==> config.mk <==
export PLATFORM = ihp-sg13g2
export DESIGN_NAME = regbank_arbiter
export DESIGN_NICKNAME = d
export VERILOG_FILES = /design/src/rtl/regbank_arb_pkg.sv /design/src/rtl/rr_arbiter2.sv /design/src/rtl/regbank_arbiter.sv
export SDC_FILE = /design/constraint.sdc
export NUM_CORES = 1
export LEC_CHECK = 0
export BUFFER_PORTS_ARGS = -buffer_cell sg13g2_buf_2
export CORE_UTILIZATION = 25
export DETAILED_ROUTE_END_ITERATION = 8
export SETUP_SLACK_MARGIN = 0.2
export SLEW_MARGIN = 30
export SYNTH_ARGS = -nofsm -noshare
export SYNTH_HDL_FRONTEND = slang
export SYNTH_HIERARCHICAL = 1
export SYNTH_SLANG_ARGS = --single-unit
export TNS_END_PERCENT = 50
==> constraint.sdc <==
create_clock -name clk -period 0.8 [get_ports clk]
set_input_delay 0.08 -clock clk [delete_from_list [all_inputs] [get_ports clk]]
set_output_delay 0.08 -clock clk [all_outputs]
set_load 0.005 [all_outputs]
==> src/rtl/regbank_arb_pkg.sv <==
// Shared types and constants for the UART data register bank arbiter.
package regbank_arb_pkg;

  localparam int NUM_PORTS = 2;

  typedef enum logic [1:0] {
    IDLE  = 2'd0,
    ISSUE = 2'd1,
    CAPT  = 2'd2,
    DONE  = 2'd3
  } state_t;

  typedef logic [$clog2(NUM_PORTS)-1:0] port_idx_t;

endpackage

==> src/rtl/rr_arbiter2.sv <==
// Two-way round-robin pick: a lone requester wins; on a tie the port not served last wins.
module rr_arbiter2
  import regbank_arb_pkg::*;
(
  input  logic [1:0] req_i,
  input  port_idx_t  last_i,
  output logic       valid_o,
  output port_idx_t  win_o
);

  always_comb begin
    valid_o = |req_i;
    win_o   = port_idx_t'(0);
    if (req_i == 2'b11) begin
      win_o = ~last_i;
    end else if (req_i[1]) begin
      win_o = port_idx_t'(1);
    end
  end

endmodule

==> src/rtl/regbank_arbiter.sv <==
// Serializes two masters onto the register bank's single access port and returns
// registered read data to the winning requester.
module regbank_arbiter
  import regbank_arb_pkg::*;
#(
  parameter int AW = 8,
  parameter int DW = 32
) (
  input  logic          clk,
  input  logic          rst,
  input  logic          hold,
  input  logic          req0,
  input  logic          req1,
  input  logic          we0,
  input  logic          we1,
  input  logic [AW-1:0] addr0,
  input  logic [AW-1:0] addr1,
  input  logic [DW-1:0] wdata0,
  input  logic [DW-1:0] wdata1,
  output logic          done0,
  output logic          done1,
  output logic [DW-1:0] rdata0,
  output logic [DW-1:0] rdata1,
  output logic [1:0]    gnt,
  output logic          busy,
  output logic          bank_en,
  output logic          bank_we,
  output logic [AW-1:0] bank_addr,
  output logic [DW-1:0] bank_wdata,
  input  logic [DW-1:0] bank_rdata,
  output state_t        state_dbg
);

  // Handshake: a master raises reqN with we/addr/wdata stable and keeps them until it
  // sees doneN high; it drops reqN on the edge that samples doneN, or it re-requests.

  state_t          state_q, state_d;
  port_idx_t       last_q;
  port_idx_t       win_q;
  logic            we_q;
  logic [AW-1:0]   addr_q;
  logic [DW-1:0]   wdata_q;
  logic [DW-1:0]   rdata0_q, rdata1_q;
  logic            arb_valid;
  port_idx_t       arb_win;
  logic            accept;

  rr_arbiter2 u_rr (
    .req_i   ({req1, req0}),
    .last_i  (last_q),
    .valid_o (arb_valid),
    .win_o   (arb_win)
  );

  assign accept = (state_q == IDLE) && !hold && arb_valid;

  always_ff @(posedge clk) begin
    if (rst) begin
      state_q <= IDLE;
    end else begin
      state_q <= state_d;
    end
  end

  always_comb begin
    state_d = state_q;
    unique case (state_q)
      IDLE:    if (accept) state_d = ISSUE;
      ISSUE:   state_d = we_q ? DONE : CAPT;
      CAPT:    state_d = DONE;
      DONE:    state_d = IDLE;
      default: state_d = IDLE;
    endcase
  end

  // Request fields are captured once in IDLE so the master may change them afterwards.
  always_ff @(posedge clk) begin
    if (rst) begin
      win_q   <= port_idx_t'(0);
      we_q    <= 1'b0;
      addr_q  <= '0;
      wdata_q <= '0;
    end else if (accept) begin
      win_q   <= arb_win;
      we_q    <= arb_win[0] ? we1    : we0;
      addr_q  <= arb_win[0] ? addr1  : addr0;
      wdata_q <= arb_win[0] ? wdata1 : wdata0;
    end
  end

  always_ff @(posedge clk) begin
    if (rst) begin
      last_q <= port_idx_t'(1);
    end else if (state_q == DONE) begin
      last_q <= win_q;
    end
  end

  always_ff @(posedge clk) begin
    if (rst) begin
      rdata0_q <= '0;
      rdata1_q <= '0;
    end else if (state_q == CAPT) begin
      if (win_q[0]) rdata1_q <= bank_rdata;
      else          rdata0_q <= bank_rdata;
    end
  end

  always_comb begin
    gnt        = 2'b00;
    busy       = (state_q != IDLE);
    bank_en    = (state_q == ISSUE);
    bank_we    = (state_q == ISSUE) && we_q;
    bank_addr  = addr_q;
    bank_wdata = wdata_q;
    done0      = (state_q == DONE) && !win_q[0];
    done1      = (state_q == DONE) &&  win_q[0];
    rdata0     = rdata0_q;
    rdata1     = rdata1_q;
    state_dbg  = state_q;
    if (state_q != IDLE) gnt[win_q] = 1'b1;
  end

endmodule

==> results of run 1 <==
-- worst min path at each step --
stage / start / endpoint / slack (ns)
floorplan: bank_rdata[31] / rdata1[31]$_SDFFE_PP0P_ / 0.19
CTS: rst / win_q$_SDFFE_PP0P_ / 0.04
global placement: bank_rdata[31] / rdata1[31]$_SDFFE_PP0P_ / 0.26
global route: rst / win_q$_SDFFE_PP0P_ / 0.05
detailed placement: bank_rdata[31] / rdata1[31]$_SDFFE_PP0P_ / 0.27
finish: rst / win_q$_SDFFE_PP0P_ / 0.05
-- flip-flops by register name, summed over array words and instances (netlist names) --
| name | count |
|---|---|
| bank_addr | 8 |
| bank_wdata | 32 |
| last_q | 1 |
| rdata0 | 32 |
| rdata1 | 32 |
| state_dbg | 2 |
| we_q | 1 |
| win_q | 1 |
-- final cells by class --
type                    instances  area share (%)
clock inverters                 3           0.101
clock buffers                  17            4.62
inverters                       5           0.257
repair buffers                411            31.3
tie cells                     109            4.88
flip-flops and latches        109            33.5
multi-input cells             379            25.3
-- power by group --
| part | internal [uW] | switching [uW] | total, uW |
|---|---|---|---|
| registers | 7810 | 120 | 7930 |
| logic | 1370 | 1010 | 2380 |
| clock network | 3010 | 1670 | 4670 |
| total | 12200 | 2800 | 15000 |
-- worst reg2reg max path, stage by stage, from the launching register on --
cell and delay [ns]:
sg13g2_dfrbpq_2 0.19, sg13g2_nor2_2 0.07, sg13g2_buf_8 0.09, sg13g2_inv_8 0.03, sg13g2_buf_1 0.15, sg13g2_buf_8 0.14
sg13g2_buf_16 0.08, sg13g2_nor3_1 0.11, sg13g2_nor3_1 0.05
-- cells in the mapped netlist (all sizes together) --
cell type / count / area [sq um]
buf: 65 / 1220
nor2b: 3 / 30.8
nor3: 82 / 802
mux2: 41 / 744
a21oi: 110 / 1090
nand2: 34 / 247
and2: 1 / 9.07
nand3b: 33 / 419
or2: 1 / 9.07
inv: 5 / 39.9
dfrbpq: 109 / 5340
nand2b: 3 / 27.2
nand3: 33 / 299
tiehi: 1 / 7.26
nor2: 3 / 25.4
and3: 1 / 12.7
o21ai: 34 / 308
-- cell families after synthesis --
kind of cell | share of synthesized area, %
and+or+nand+nor | 17.7
other | 0.0683
buffers and inverters | 11.9
DFF | 50.2
muxes | 7.00
AOI/OAI and AO/OA | 13.1
-- routing by layer --
layer,vias up,GRT usage [%]
Metal3,47,10.9
Metal4,0,0
Metal1,2905,-
Metal5,-,0
Metal2,2493,15.1
-- per-stage QoR --
stage | TNS, ns | power (uW) | worst slack, ns | instances | utilization, %
after floorplan | -5.25 | 9110 | -0.0623 | 667 | -
after global placement | -15.22 | 9950 | -0.221 | 957 | 33.6
after detailed placement | -18.29 | 9970 | -0.281 | 961 | 33.6
after CTS | -18.15 | 15000 | -0.261 | 1030 | 37.8
after global routing | -25.59 | 15500 | -0.290 | 1033 | 38.7
final | -17.19 | 15000 | -0.220 | 1033 | 38.7
-- what timing repair did --
item,in CTS,in global routing
pin swaps,22,6
setup buffers,17,3
resized for setup,59,50
hold buffers,32,0
endpoints found under the setup margin,222,222
hold endpoints to repair,64,0
==> reports/qor.json, run 1 <==
{
  "run_status": {"value": "complete, but fails checks"},
  "failed_checks": {"value": "max-fanout violations, negative setup slack"},
  "design.core.area": {"value": 41900, "unit": "sq um"},
  "slew-limit-headroom": {"value": 89.9, "unit": "%"},
  "syn_to_final_growth": {"value": 52.5, "unit": "%"},
  "grt-ovfl-total": {"value": 0},
  "tightestPinTransition": {"value": 0.252, "unit": "ns"},
  "first_global_vias": {"value": 5934},
  "worst_path_largest_cell_delay": {"value": 0.19, "unit": "ns"},
  "ant_nets": {"value": 0},
  "total_routed_wirelength": {"value": 28.6, "unit": "mm"},
  "worstSetupPathType": {"value": "reg -> out"},
  "die_area": {"value": 58200, "unit": "sq um"},
  "cp_slowest_cell": {"value": "sg13g2_dfrbpq_2"},
  "final_nets": {"value": 1151},
  "rr_worst_depth": {"value": 8},
  "tritoncts.num_buffers": {"value": 17},
  "place_area": {"value": 14100, "unit": "sq um"},
  "synth-seq-area-share": {"value": 50.2, "unit": "%"},
  "synth.avg_cell_area": {"value": 19.0, "unit": "sq um"},
  "drv_fanout": {"value": 1},
  "critical_path.endpoint": {"value": "gnt[1]"},
  "layout_commonest_cell": {"value": "sg13g2_buf_2"},
  "cp.depth": {"value": 7},
  "critical_path.reg2reg.endpoint": {"value": "bank_wdata[18]$_SDFFE_PP0P_"},
  "grt.total_usage": {"value": 6.41, "unit": "%"},
  "finalMaxSlewViolations": {"value": 0},
  "floorplan.io_pins": {"value": 232},
  "hold_viol_final": {"value": 0},
  "number_of_distinct_library_cells_after_synthesis": {"value": 26},
  "postSynthRegisterBits": {"value": 109},
  "clock_sinks": {"value": 109},
  "drt-initial-drc-count": {"value": 216},
  "critPathMaxFanout": {"value": 3},
  "metal4_length": {"value": 196, "unit": "um"},
  "hold-path-cell-count": {"value": 2},
  "clk_pin_slew_worst_paths": {"value": 0.03, "unit": "ns"},
  "post-route-worst-setup-slack": {"value": -0.220, "unit": "ns"},
  "finalWorstPathRequiredPeriod": {"value": 1.02, "unit": "ns"},
  "critical_path.top_delay_family": {"value": "buffers and inverters"},
  "tap_cells": {"value": 0},
  "cell_by_cell_listing_of_the_critical_path": {"value": "nor2_2 -> buf_8 -> inv_8 -> buf_16 -> buf_16 -> and2_1 -> buf_2"},
  "ctsHtreeMaxLevel": {"value": 4},
  "rsz_0062_raised_after_global_routing": {"value": "true"},
  "syn-cell-area": {"value": 10600, "unit": "sq um"},
  "insertion_delay": {"value": 0.30, "unit": "ns"},
  "starting_utilization_of_the_core_area": {"value": 25.3, "unit": "%"},
  "drive_gt1_share": {"value": 42.5, "unit": "%"},
  "timing.critical_path.from": {"value": "state_dbg[1]$_SDFFE_PP0P_"},
  "critPathBufInv": {"value": 5},
  "power.leakage": {"value": 1.75, "unit": "uW"},
  "crit-reg2reg-launch": {"value": "state_dbg[1]$_SDFFE_PP0P_"},
  "tritoncts": {"value": "built"},
  "maxClockFrequency": {"value": 981, "unit": "MHz"},
  "worst_ir_drop_vdd": {"value": 10.9, "unit": "mV"},
  "grt_first_pass_wirelength": {"value": 42.4, "unit": "mm"},
  "setup_viol": {"value": 115},
  "holdCritPathClass": {"value": "in -> reg"},
  "worstPathArrival": {"value": 0.94, "unit": "ns"},
  "total_metal3_wirelength_after_detailed_routing": {"value": 13.4, "unit": "mm"},
  "antenna_cells": {"value": 0},
  "detail_route.first_pass.iterations": {"value": 4},
  "number_of_buffers_between_clock_root_and_the_deepest_sink": {"value": 2},
  "floorplan.rows": {"value": 54},
  "layout_common_cells": {"value": "sg13g2_buf_2, sg13g2_tiehi, sg13g2_a21oi_1"},
  "critical_path_required": {"value": 0.72, "unit": "ns"},
  "multiInputGateArea": {"value": 4110, "unit": "sq um"},
  "final_area": {"value": 16200, "unit": "sq um"},
  "maxCapViolCount": {"value": 0},
  "seq_area": {"value": 5430, "unit": "sq um"},
  "hpwlAfterDp": {"value": 22.5, "unit": "mm"},
  "num_vias": {"value": 5445},
  "dieWidth": {"value": 241, "unit": "um"},
  "pwr_density_cell": {"value": 924, "unit": "nW/um^2"},
  "crit_path_start_kind": {"value": "flip-flop"},
  "y_dimension_of_the_die": {"value": 241, "unit": "um"},
  "grt_antenna_before_repair": {"value": 0},
  "cts-root-buf": {"value": "sg13g2_buf_8"},
  "layout.filler_cells": {"value": 2589},
  "rrSetupSlack": {"value": -0.22, "unit": "ns"},
  "hold_slack": {"value": 0.0482, "unit": "ns"},
  "wirelength_metal2": {"value": 15.0, "unit": "mm"},
  "fin_worst_skew": {"value": 0.00340, "unit": "ns"},
  "timing.critical_path.mode_cell": {"value": "sg13g2_buf_16"},
  "setup.worst_path.end_class": {"value": "output pin"},
  "routed_via_density": {"value": 5.27},
  "synth_cells": {"value": 559},
  "grt_start_max_net_pins": {"value": 17},
  "drt_drc_violations_left": {"value": 0},
  "finalCritPeriodShare": {"value": 127, "unit": "%"},
  "routability_congestion": {"value": 0.547},
  "synth-warning-count": {"value": 4},
  "io_buffer_count": {"value": 231},
  "drt-wirelength-per-cell": {"value": 27.7, "unit": "um"},
  "dr.max_layer_used": {"value": "Metal4"}
}
No activity file was read; power rests on OpenSTA's default activity.
==> inputs of run 2 (changes only) <==
==> constraint.sdc (replaced) <==
create_clock -name clk -period 1.1 [get_ports clk]
set_input_delay 0.11 -clock clk [delete_from_list [all_inputs] [get_ports clk]]
set_output_delay 0.11 -clock clk [all_outputs]
set_load 0.005 [all_outputs]
==> run 2 against run 1 <==
Effect of this change:
- the run still ends with max-fanout violations, negative setup slack unresolved
- register-to-register slack improved by 0.23 ns
- utilization up 0.80 points
- via count shrank 0.22%
- worst setup slack improved by 0.21 ns
- sequential power shrank 27%
- non-clock buffer count shrank 9
- critical path type unchanged
- largest cell class unchanged
==> reports/qor.json, run 2 (same netlist as run 1, synthesis figures left out) <==
{
  "syn_to_final_growth": {"value": 55.7, "unit": "%"},
  "die_area": {"value": 58200, "unit": "sq um", "change": "unchanged"},
  "routed_via_density": {"value": 5.24, "change": "-0.51%"},
  "io_buffer_count": {"value": 231, "change": "unchanged"},
  "y_dimension_of_the_die": {"value": 241, "unit": "um", "change": "unchanged"},
  "maxClockFrequency": {"value": 905, "unit": "MHz"},
  "insertion_delay": {"value": 0.30, "unit": "ns", "change": "about the same"},
  "tap_cells": {"value": 0, "change": "unchanged"},
  "hold_viol_final": {"value": 0, "change": "unchanged"},
  "layout_common_cells": {"value": "sg13g2_buf_2, sg13g2_tiehi, sg13g2_dfrbpq_1"},
  "startpoint_of_the_worst_hold_path": {"value": "bank_rdata[11]"},
  "floorplan.io_pins": {"value": 232, "change": "unchanged"},
  "worst_hold_path.endpoint": {"value": "rdata1[11]$_SDFFE_PP0P_"},
  "wirelength_metal2": {"value": 15.4, "unit": "mm", "change": "+2.2%"},
  "drive_gt1_share": {"value": 43.8, "unit": "%", "change": "+1.3 points"},
  "design.core.area": {"value": 41900, "unit": "sq um", "change": "unchanged"},
  "grt_first_pass_wirelength": {"value": 41.6, "unit": "mm", "change": "-2.0%"},
  "grt.total_usage": {"value": 6.30, "unit": "%", "change": "-0.11 points"},
  "holdCritPathClass": {"value": "in -> reg"},
  "multiInputGateArea": {"value": 4610, "unit": "sq um", "change": "+12%"},
  "failed_checks": {"value": "max-fanout violations, negative setup slack"},
  "drt_drc_violations_left": {"value": 0, "change": "unchanged"},
  "crit_path_start_kind": {"value": "flip-flop"},
  "cell_by_cell_listing_of_the_critical_path": {"value": "nor2_2 -> inv_8 -> buf_16 -> buf_16 -> and2_1 -> buf_2"},
  "antenna_cells": {"value": 0, "change": "unchanged"},
  "rrSetupSlack": {"value": 0.01, "unit": "ns", "change": "+0.23 ns"},
  "grt_antenna_before_repair": {"value": 0, "change": "unchanged"},
  "dieWidth": {"value": 241, "unit": "um", "change": "unchanged"},
  "cp_slowest_cell": {"value": "sg13g2_dfrbpq_2"},
  "worst_ir_drop_vdd": {"value": 8.05, "unit": "mV", "change": "-26%"},
  "power.leakage": {"value": 1.72, "unit": "uW", "change": "-1.4%"},
  "post-route-worst-setup-slack": {"value": -0.00510, "unit": "ns", "change": "+0.214 ns"},
  "critical_path_required": {"value": 0.99, "unit": "ns", "change": "+0.27 ns"},
  "finalWorstPathRequiredPeriod": {"value": 1.11, "unit": "ns"},
  "worst_path_largest_cell_delay": {"value": 0.20, "unit": "ns", "change": "about the same"},
  "drt-wirelength-per-cell": {"value": 27.9, "unit": "um", "change": "+0.67%"},
  "grt_start_max_net_pins": {"value": 17, "change": "unchanged"},
  "final_nets": {"value": 1142, "change": "-0.78%"},
  "layout.filler_cells": {"value": 2599, "change": "+0.39%"},
  "critPathMaxFanout": {"value": 4, "change": "+1"},
  "finalMaxSlewViolations": {"value": 0, "change": "unchanged"},
  "hold-path-cell-count": {"value": 3, "change": "+1"},
  "drv_fanout": {"value": 1, "change": "unchanged"},
  "total_routed_wirelength": {"value": 28.9, "unit": "mm", "change": "+0.96%"},
  "layout_commonest_cell": {"value": "sg13g2_buf_2"},
  "place_area": {"value": 13500, "unit": "sq um", "change": "-4.6%"},
  "clock_sinks": {"value": 109, "change": "unchanged"},
  "crit-reg2reg-launch": {"value": "state_dbg[1]$_SDFFE_PP0P_"},
  "metal4_length": {"value": 329, "unit": "um", "change": "+68%"},
  "final_area": {"value": 16500, "unit": "sq um", "change": "+2.1%"},
  "hold_slack": {"value": 0.0245, "unit": "ns", "change": "-0.0236 ns"},
  "cts-root-buf": {"value": "sg13g2_buf_8"},
  "rsz_0062_raised_after_global_routing": {"value": "true"},
  "ctsHtreeMaxLevel": {"value": 4, "change": "unchanged"},
  "detail_route.first_pass.iterations": {"value": 6, "change": "+2"},
  "drt-initial-drc-count": {"value": 216, "change": "unchanged"},
  "run_status": {"value": "complete, but fails checks"},
  "total_metal3_wirelength_after_detailed_routing": {"value": 13.2, "unit": "mm", "change": "-1.4%"},
  "fin_worst_skew": {"value": 0.00434, "unit": "ns", "change": "+0.000944 ns"},
  "num_vias": {"value": 5433, "change": "-0.22%"},
  "first_global_vias": {"value": 5842, "change": "-1.6%"},
  "clk_pin_slew_worst_paths": {"value": 0.03, "unit": "ns", "change": "about the same"},
  "ant_nets": {"value": 0, "change": "unchanged"},
  "worstSetupPathType": {"value": "reg -> out"},
  "finalCritPeriodShare": {"value": 100, "unit": "%"},
  "postLayoutCoreUtil": {"value": 39.4, "unit": "%", "change": "+0.80 points"},
  "worstPathArrival": {"value": 1.00, "unit": "ns", "change": "+0.06 ns"},
  "setup.worst_path.end_class": {"value": "output pin"},
  "tightestPinTransition": {"value": 0.246, "unit": "ns", "change": "-0.00659 ns"},
  "routability_congestion": {"value": 0.556, "change": "+1.6%"},
  "number_of_buffers_between_clock_root_and_the_deepest_sink": {"value": 2, "change": "unchanged"},
  "critical_path.reg2reg.endpoint": {"value": "rdata0[11]$_SDFFE_PP0P_"},
  "tritoncts.num_buffers": {"value": 17, "change": "unchanged"},
  "timing.critical_path.mode_cell": {"value": "sg13g2_buf_16"},
  "floorplan.rows": {"value": 54, "change": "unchanged"},
  "setup_viol": {"value": 1, "change": "-99%"},
  "seq_area": {"value": 5350, "unit": "sq um", "change": "-1.5%"},
  "pwr_density_cell": {"value": 677, "unit": "nW/um^2", "change": "-27%"},
  "starting_utilization_of_the_core_area": {"value": 25.3, "unit": "%", "change": "unchanged"},
  "critical_path.top_delay_family": {"value": "buffers and inverters"},
  "grt-ovfl-total": {"value": 0, "change": "unchanged"},
  "hpwlAfterDp": {"value": 22.2, "unit": "mm", "change": "-1.3%"},
  "dr.max_layer_used": {"value": "Metal4"},
  "maxCapViolCount": {"value": 0, "change": "unchanged"},
  "critPathBufInv": {"value": 4, "change": "-1"},
  "tritoncts": {"value": "built"},
  "slew-limit-headroom": {"value": 90.2, "unit": "%", "change": "+0.26 points"},
  "rr_worst_depth": {"value": 9, "change": "+1"}
}
-- run 2: metal layers --
| layer | vias to the layer above | track usage (%) |
|---|---|---|
| Metal5 | - | 0 |
| Metal4 | 0 | 0.0902 |
| Metal3 | 60 | 10.7 |
| Metal2 | 2468 | 14.8 |
| Metal1 | 2905 | - |
-- run 2: through the flow --
step	TNS, ns	total power [uW]	worst slack (ns)	std cells
floorplan	0	6620	0.215	667
global placement	0	7020	0.0461	941
detailed placement	0	7040	0.00867	943
CTS	-0.124	11000	-0.0518	1025
global route	-1.95	11600	-0.0794	1036
finish	-0.00510	11200	-0.00510	1036
-- run 2: worst reg2reg max path: stages, from the launching register on --
cell             delay (ns)
sg13g2_dfrbpq_2        0.20
sg13g2_buf_1           0.08
sg13g2_buf_1           0.07
sg13g2_buf_2           0.07
sg13g2_nand2b_1        0.08
sg13g2_buf_2           0.10
sg13g2_buf_8           0.09
sg13g2_buf_1           0.08
sg13g2_o21ai_1         0.11
sg13g2_a21oi_2         0.09
-- run 2: power by group --
| group | internal (uW) | switching (uW) |
|---|---|---|
| Combinational | 1070 | 839 |
| Clock | 2310 | 1230 |
| Sequential | 5650 | 93.9 |
-- run 2: layout make-up --
cell class	count	share of cell area [%]
flip-flops and latches	109	32.3
repair buffers	402	29.6
multi-input cells	379	27.9
clock buffers	29	5.06
tie cells	109	4.78
inverters	5	0.252
clock inverters	3	0.0987
-- run 2: worst max-delay path by stage --
stage,slack (ns),to,cells past startpoint,startpoint
after floorplan,0.22,bank_addr[6]$_SDFFE_PP0P_,6,last_q$_SDFFE_PP1P_
after global placement,0.05,bank_wdata[8]$_SDFFE_PP0P_,8,req1
after detailed placement,0.009,bank_wdata[7]$_SDFFE_PP0P_,8,req1
after CTS,-0.05,gnt[1],6,state_dbg[0]$_SDFFE_PP0P_
after global routing,-0.08,rdata0[24]$_SDFFE_PP0P_,9,state_dbg[0]$_SDFFE_PP0P_
final,-0.005,gnt[1],6,state_dbg[1]$_SDFFE_PP0P_
-- run 2: timing repair --
action,in CTS,in global routing
resized for setup,78,115
hold buffers,29,2
setup endpoints to repair,111,116
setup buffers,21,9
pin swaps,32,80
endpoints found under the hold margin,56,3
==> inputs of run 3 (changes only) <==
--- a/config.mk
+++ b/config.mk
@@ -12,6 +12,5 @@
 export SLEW_MARGIN = 30
 export SYNTH_ARGS = -nofsm -noshare
 export SYNTH_HDL_FRONTEND = slang
-export SYNTH_HIERARCHICAL = 1
 export SYNTH_SLANG_ARGS = --single-unit
 export TNS_END_PERCENT = 50
==> run 3 against run 2 <==
Effect of this change:
- the run ends with max-fanout violations unresolved
- non-clock buffer count rose by 46
- die area fell by 7.8%
- utilization rose by 4.3 points
- final cell count rose by 4.5%
- highest routed layer unchanged
==> reports/qor.json, run 3 <==
{
  "antenna_cells": {"value": 0, "change": "unchanged"},
  "switching_power_of_the_nets": {"value": 1960, "unit": "uW", "change": "-9.3%"},
  "crit_path_start_kind": {"value": "flip-flop"},
  "worst_hold_path.endpoint": {"value": "rdata0[28]$_SDFFE_PP0P_"},
  "metal3_usage": {"value": 12.2, "unit": "%", "change": "+1.5 points"},
  "floorplan.io_pins": {"value": 232, "change": "unchanged"},
  "grt_use_metal2": {"value": 16.9, "unit": "%", "change": "+2.2 points"},
  "num_vias": {"value": 5722, "change": "+5.3%"},
  "critical_path.reg2reg.endpoint": {"value": "rdata0[16]$_SDFFE_PP0P_"},
  "tightestPinTransition": {"value": 0.221, "unit": "ns", "change": "-0.0253 ns"},
  "number_of_distinct_library_cells_after_synthesis": {"value": 22, "change": "-15%"},
  "clk_pin_slew_worst_paths": {"value": 0.03, "unit": "ns", "change": "about the same"},
  "grt.metal4_usage": {"value": 0, "unit": "%", "change": "-0.090 points"},
  "drt_drc_violations_left": {"value": 0, "change": "unchanged"},
  "layout_common_cells": {"value": "sg13g2_buf_2, sg13g2_tiehi, sg13g2_dfrbpq_1"},
  "detail_route.first_pass.iterations": {"value": 4, "change": "-2"},
  "hold-path-cell-count": {"value": 3, "change": "unchanged"},
  "power_frac_clock": {"value": 32.2, "unit": "%", "change": "+0.6 points"},
  "holdCritPathClass": {"value": "in -> reg"},
  "grt_antenna_before_repair": {"value": 0, "change": "unchanged"},
  "power.leakage": {"value": 1.47, "unit": "uW", "change": "-15%"},
  "maxClockFrequency": {"value": 917, "unit": "MHz", "change": "+1.3%"},
  "drv_fanout": {"value": 1, "change": "unchanged"},
  "finalCritPeriodShare": {"value": 99.2, "unit": "%", "change": "-1.3 points"},
  "power.share.switching": {"value": 18.0, "unit": "%", "change": "-1.3 points"},
  "worstSetupPathType": {"value": "reg -> reg"},
  "worst_ir_drop_vdd": {"value": 12.3, "unit": "mV", "change": "+53%"},
  "cts-root-buf": {"value": "sg13g2_buf_8"},
  "syn-cell-area": {"value": 9660, "unit": "sq um", "change": "-9.1%"},
  "leading_cell_type_by_number_of_instances_after_synthesis": {"value": "sg13g2_dfrbpq_1"},
  "postSynthRegisterBits": {"value": 109, "change": "unchanged"},
  "total_routed_wirelength": {"value": 30.2, "unit": "mm", "change": "+4.3%"},
  "ctsHtreeMaxLevel": {"value": 4, "change": "unchanged"},
  "synth-warning-count": {"value": 1, "change": "-3"},
  "postLayoutCoreUtil": {"value": 43.7, "unit": "%", "change": "+4.3 points"},
  "final_nets": {"value": 1189, "change": "+4.1%"},
  "dieWidth": {"value": 232, "unit": "um", "change": "-4.0%"},
  "drive_gt1_share": {"value": 35.4, "unit": "%", "change": "-8.5 points"},
  "number_of_buffers_between_clock_root_and_the_deepest_sink": {"value": 2, "change": "unchanged"},
  "setup.worst_path.end_class": {"value": "flip-flop"},
  "pwr_density_cell": {"value": 660, "unit": "nW/um^2", "change": "-2.6%"},
  "busiest_layer": {"value": "Metal2"},
  "tap_cells": {"value": 0, "change": "unchanged"},
  "hpwlAfterDp": {"value": 22.5, "unit": "mm", "change": "+1.3%"},
  "hold_slack": {"value": 0.0187, "unit": "ns", "change": "-0.00585 ns"},
  "synth.avg_cell_area": {"value": 17.2, "unit": "sq um", "change": "-9.3%"},
  "drt-initial-drc-count": {"value": 319, "change": "+48%"},
  "critical_path_required": {"value": 1.27, "unit": "ns", "change": "+0.28 ns"},
  "slew-limit-headroom": {"value": 91.2, "unit": "%", "change": "+1.0 points"},
  "io_buffer_count": {"value": 231, "change": "unchanged"},
  "synth-seq-area-share": {"value": 55.3, "unit": "%", "change": "+5.0 points"},
  "startpoint_of_the_worst_hold_path": {"value": "bank_rdata[28]"},
  "tritoncts": {"value": "built"},
  "starting_utilization_of_the_core_area": {"value": 25.6, "unit": "%", "change": "+0.24 points"},
  "drt-wirelength-per-cell": {"value": 27.8, "unit": "um", "change": "-0.18%"},
  "pre_cts_setup_slack": {"value": -0.00370, "unit": "ns", "change": "-0.0124 ns"},
  "setup-tns-final": {"value": 0, "unit": "ns", "change": "+0.00510 ns"},
  "synth_cells": {"value": 560, "change": "+0.18%"},
  "post_synth_main_area_contributors": {"value": "sg13g2_dfrbpq_1, sg13g2_a21oi_1, sg13g2_a221oi_1"},
  "setup_viol": {"value": 0, "change": "-1"},
  "layout_commonest_cell": {"value": "sg13g2_buf_2"},
  "maxCapViolCount": {"value": 0, "change": "unchanged"},
  "routability_congestion": {"value": 0.605, "change": "+8.8%"},
  "run_status": {"value": "complete, but fails checks"},
  "tritoncts.num_buffers": {"value": 17, "change": "unchanged"},
  "y_dimension_of_the_die": {"value": 232, "unit": "um", "change": "-4.0%"},
  "grt.total_usage": {"value": 7.18, "unit": "%", "change": "+0.88 points"},
  "worstPathArrival": {"value": 1.26, "unit": "ns", "change": "+0.26 ns"},
  "finalMaxSlewViolations": {"value": 0, "change": "unchanged"},
  "floorplan.rows": {"value": 51, "change": "-5.6%"},
  "insertion_delay": {"value": 0.30, "unit": "ns", "change": "about the same"},
  "fin_worst_skew": {"value": 0.00316, "unit": "ns", "change": "-0.00118 ns"},
  "combinational_cell_fraction_of_total_power": {"value": 14.5, "unit": "%", "change": "-2.6 points"},
  "rr_worst_depth": {"value": 8, "change": "-1"},
  "rsz_0062_raised_after_global_routing": {"value": "true"},
  "syn_to_final_growth": {"value": 70.9, "unit": "%"},
  "clock_sinks": {"value": 109, "change": "unchanged"},
  "synth_top_cell_area_share": {"value": 55.3, "unit": "%", "change": "+5.0 points"},
  "grt_start_max_net_pins": {"value": 17, "change": "unchanged"},
  "post-route-worst-setup-slack": {"value": 0.00924, "unit": "ns", "change": "+0.0143 ns"},
  "rrSetupSlack": {"value": 0.009, "unit": "ns", "change": "about the same"},
  "ant_nets": {"value": 0, "change": "unchanged"},
  "routed_via_density": {"value": 5.28, "change": "+0.75%"},
  "die_area": {"value": 53600, "unit": "sq um", "change": "-7.8%"},
  "failed_checks": {"value": "max-fanout violations"},
  "dominantRegCellSynth": {"value": "sg13g2_dfrbpq_1"},
  "sequentialPowerShare": {"value": 53.3, "unit": "%", "change": "+2.0 points"},
  "crit-reg2reg-launch": {"value": "state_dbg[0]$_SDFFE_PP0P_"},
  "critPathMaxFanout": {"value": 5, "change": "+1"},
  "hold_viol_final": {"value": 0, "change": "unchanged"},
  "internal-power": {"value": 8930, "unit": "uW", "change": "-1.2%"},
  "grt-ovfl-total": {"value": 0, "change": "unchanged"},
  "grt_first_pass_wirelength": {"value": 43.9, "unit": "mm", "change": "+5.6%"},
  "synth_top_area_cell": {"value": "sg13g2_dfrbpq_1"},
  "design.core.area": {"value": 37800, "unit": "sq um", "change": "-10%"},
  "finalWorstPathRequiredPeriod": {"value": 1.09, "unit": "ns", "change": "-0.0143 ns"},
  "post_synth_most_frequent_cells": {"value": "sg13g2_dfrbpq_1, sg13g2_a21oi_1, sg13g2_buf_1, sg13g2_inv_1, sg13g2_nand2b_1"},
  "first_global_vias": {"value": 6189, "change": "+5.9%"}
}
## run 3: routing by layer
metal   routed length, um  share of wire (%)
Metal2              15400                 51
Metal3              14100                 47
Metal4                721                2.4
Metal5                  0                  0
## run 3: worst max path at each step
stage / from / end / slack (ns) / cells after the start
3_3_place_gp: state_dbg[0]$_SDFFE_PP0P_ / rdata1[9]$_SDFFE_PP0P_ / 0.007 / 4
2_1_floorplan: state_dbg[1]$_SDFFE_PP0P_ / bank_addr[0]$_SDFFE_PP0P_ / 0.04 / 7
4_1_cts: state_dbg[0]$_SDFFE_PP0P_ / bank_we / 0.03 / 5
3_5_place_dp: state_dbg[0]$_SDFFE_PP0P_ / rdata1[5]$_SDFFE_PP0P_ / -0.004 / 4
6_report: state_dbg[0]$_SDFFE_PP0P_ / rdata0[16]$_SDFFE_PP0P_ / 0.009 / 8
5_1_grt: state_dbg[0]$_SDFFE_PP0P_ / rdata0[22]$_SDFFE_PP0P_ / -0.06 / 8
## run 3: cell type report
class / instances / area (sq um)
clock buffers: 29 / 836
clock inverters: 3 / 16.3
fillers: 2240 / 21200
inverters: 43 / 234
multi-input cells: 342 / 3820
flip-flops and latches: 109 / 5340
tie cells: 109 / 791
repair buffers: 448 / 5460
## run 3: timing repair
| item | CTS | global route |
|---|---|---|
| setup buffers | 33 | 6 |
| endpoints found under the setup margin | 114 | 115 |
| pin swaps | 53 | 81 |
| gates resized for setup | 97 | 69 |
| hold buffers | 72 | 4 |
| endpoints found under the hold margin | 86 | 5 |
## run 3: cell families (layout without fill, tap and decap cells)
logic type	after synthesis	after routing	synth area share, %
other	1	109	0.0751
buffers and inverters	108	523	8.68
and+or+nand+nor	199	199	20.2
DFF	109	109	55.3
AOI/OAI and AO/OA	143	143	15.7
## run 3: power by group through the flow
stage / Sequential [uW] / Clock, uW / Combinational (uW)
2_1_floorplan: 5820 / 0 / 507
6_report: 5800 / 3510 / 1580
5_1_grt: 5820 / 3760 / 1710
3_3_place_gp: 5850 / 0 / 1060
3_5_place_dp: 5850 / 0 / 1080
4_1_cts: 5800 / 3620 / 1480
## run 3: worst max-delay path, stage by stage, from the launching register on
cell,delay (ns)
sg13g2_dfrbpq_2,0.20
sg13g2_buf_1,0.08
sg13g2_buf_1,0.07
sg13g2_buf_1,0.07
sg13g2_nand2b_2,0.14
sg13g2_buf_8,0.12
sg13g2_buf_16,0.08
sg13g2_o21ai_1,0.12
sg13g2_a21oi_1,0.10
## run 3: through the flow
stage	area (sq um)	power, uW	instances
floorplan	10500	6330	668
global placement	12900	6910	934
detailed placement	12900	6930	936
CTS	16000	10900	1073
global route	16500	11300	1083
finish	16500	10900	1083
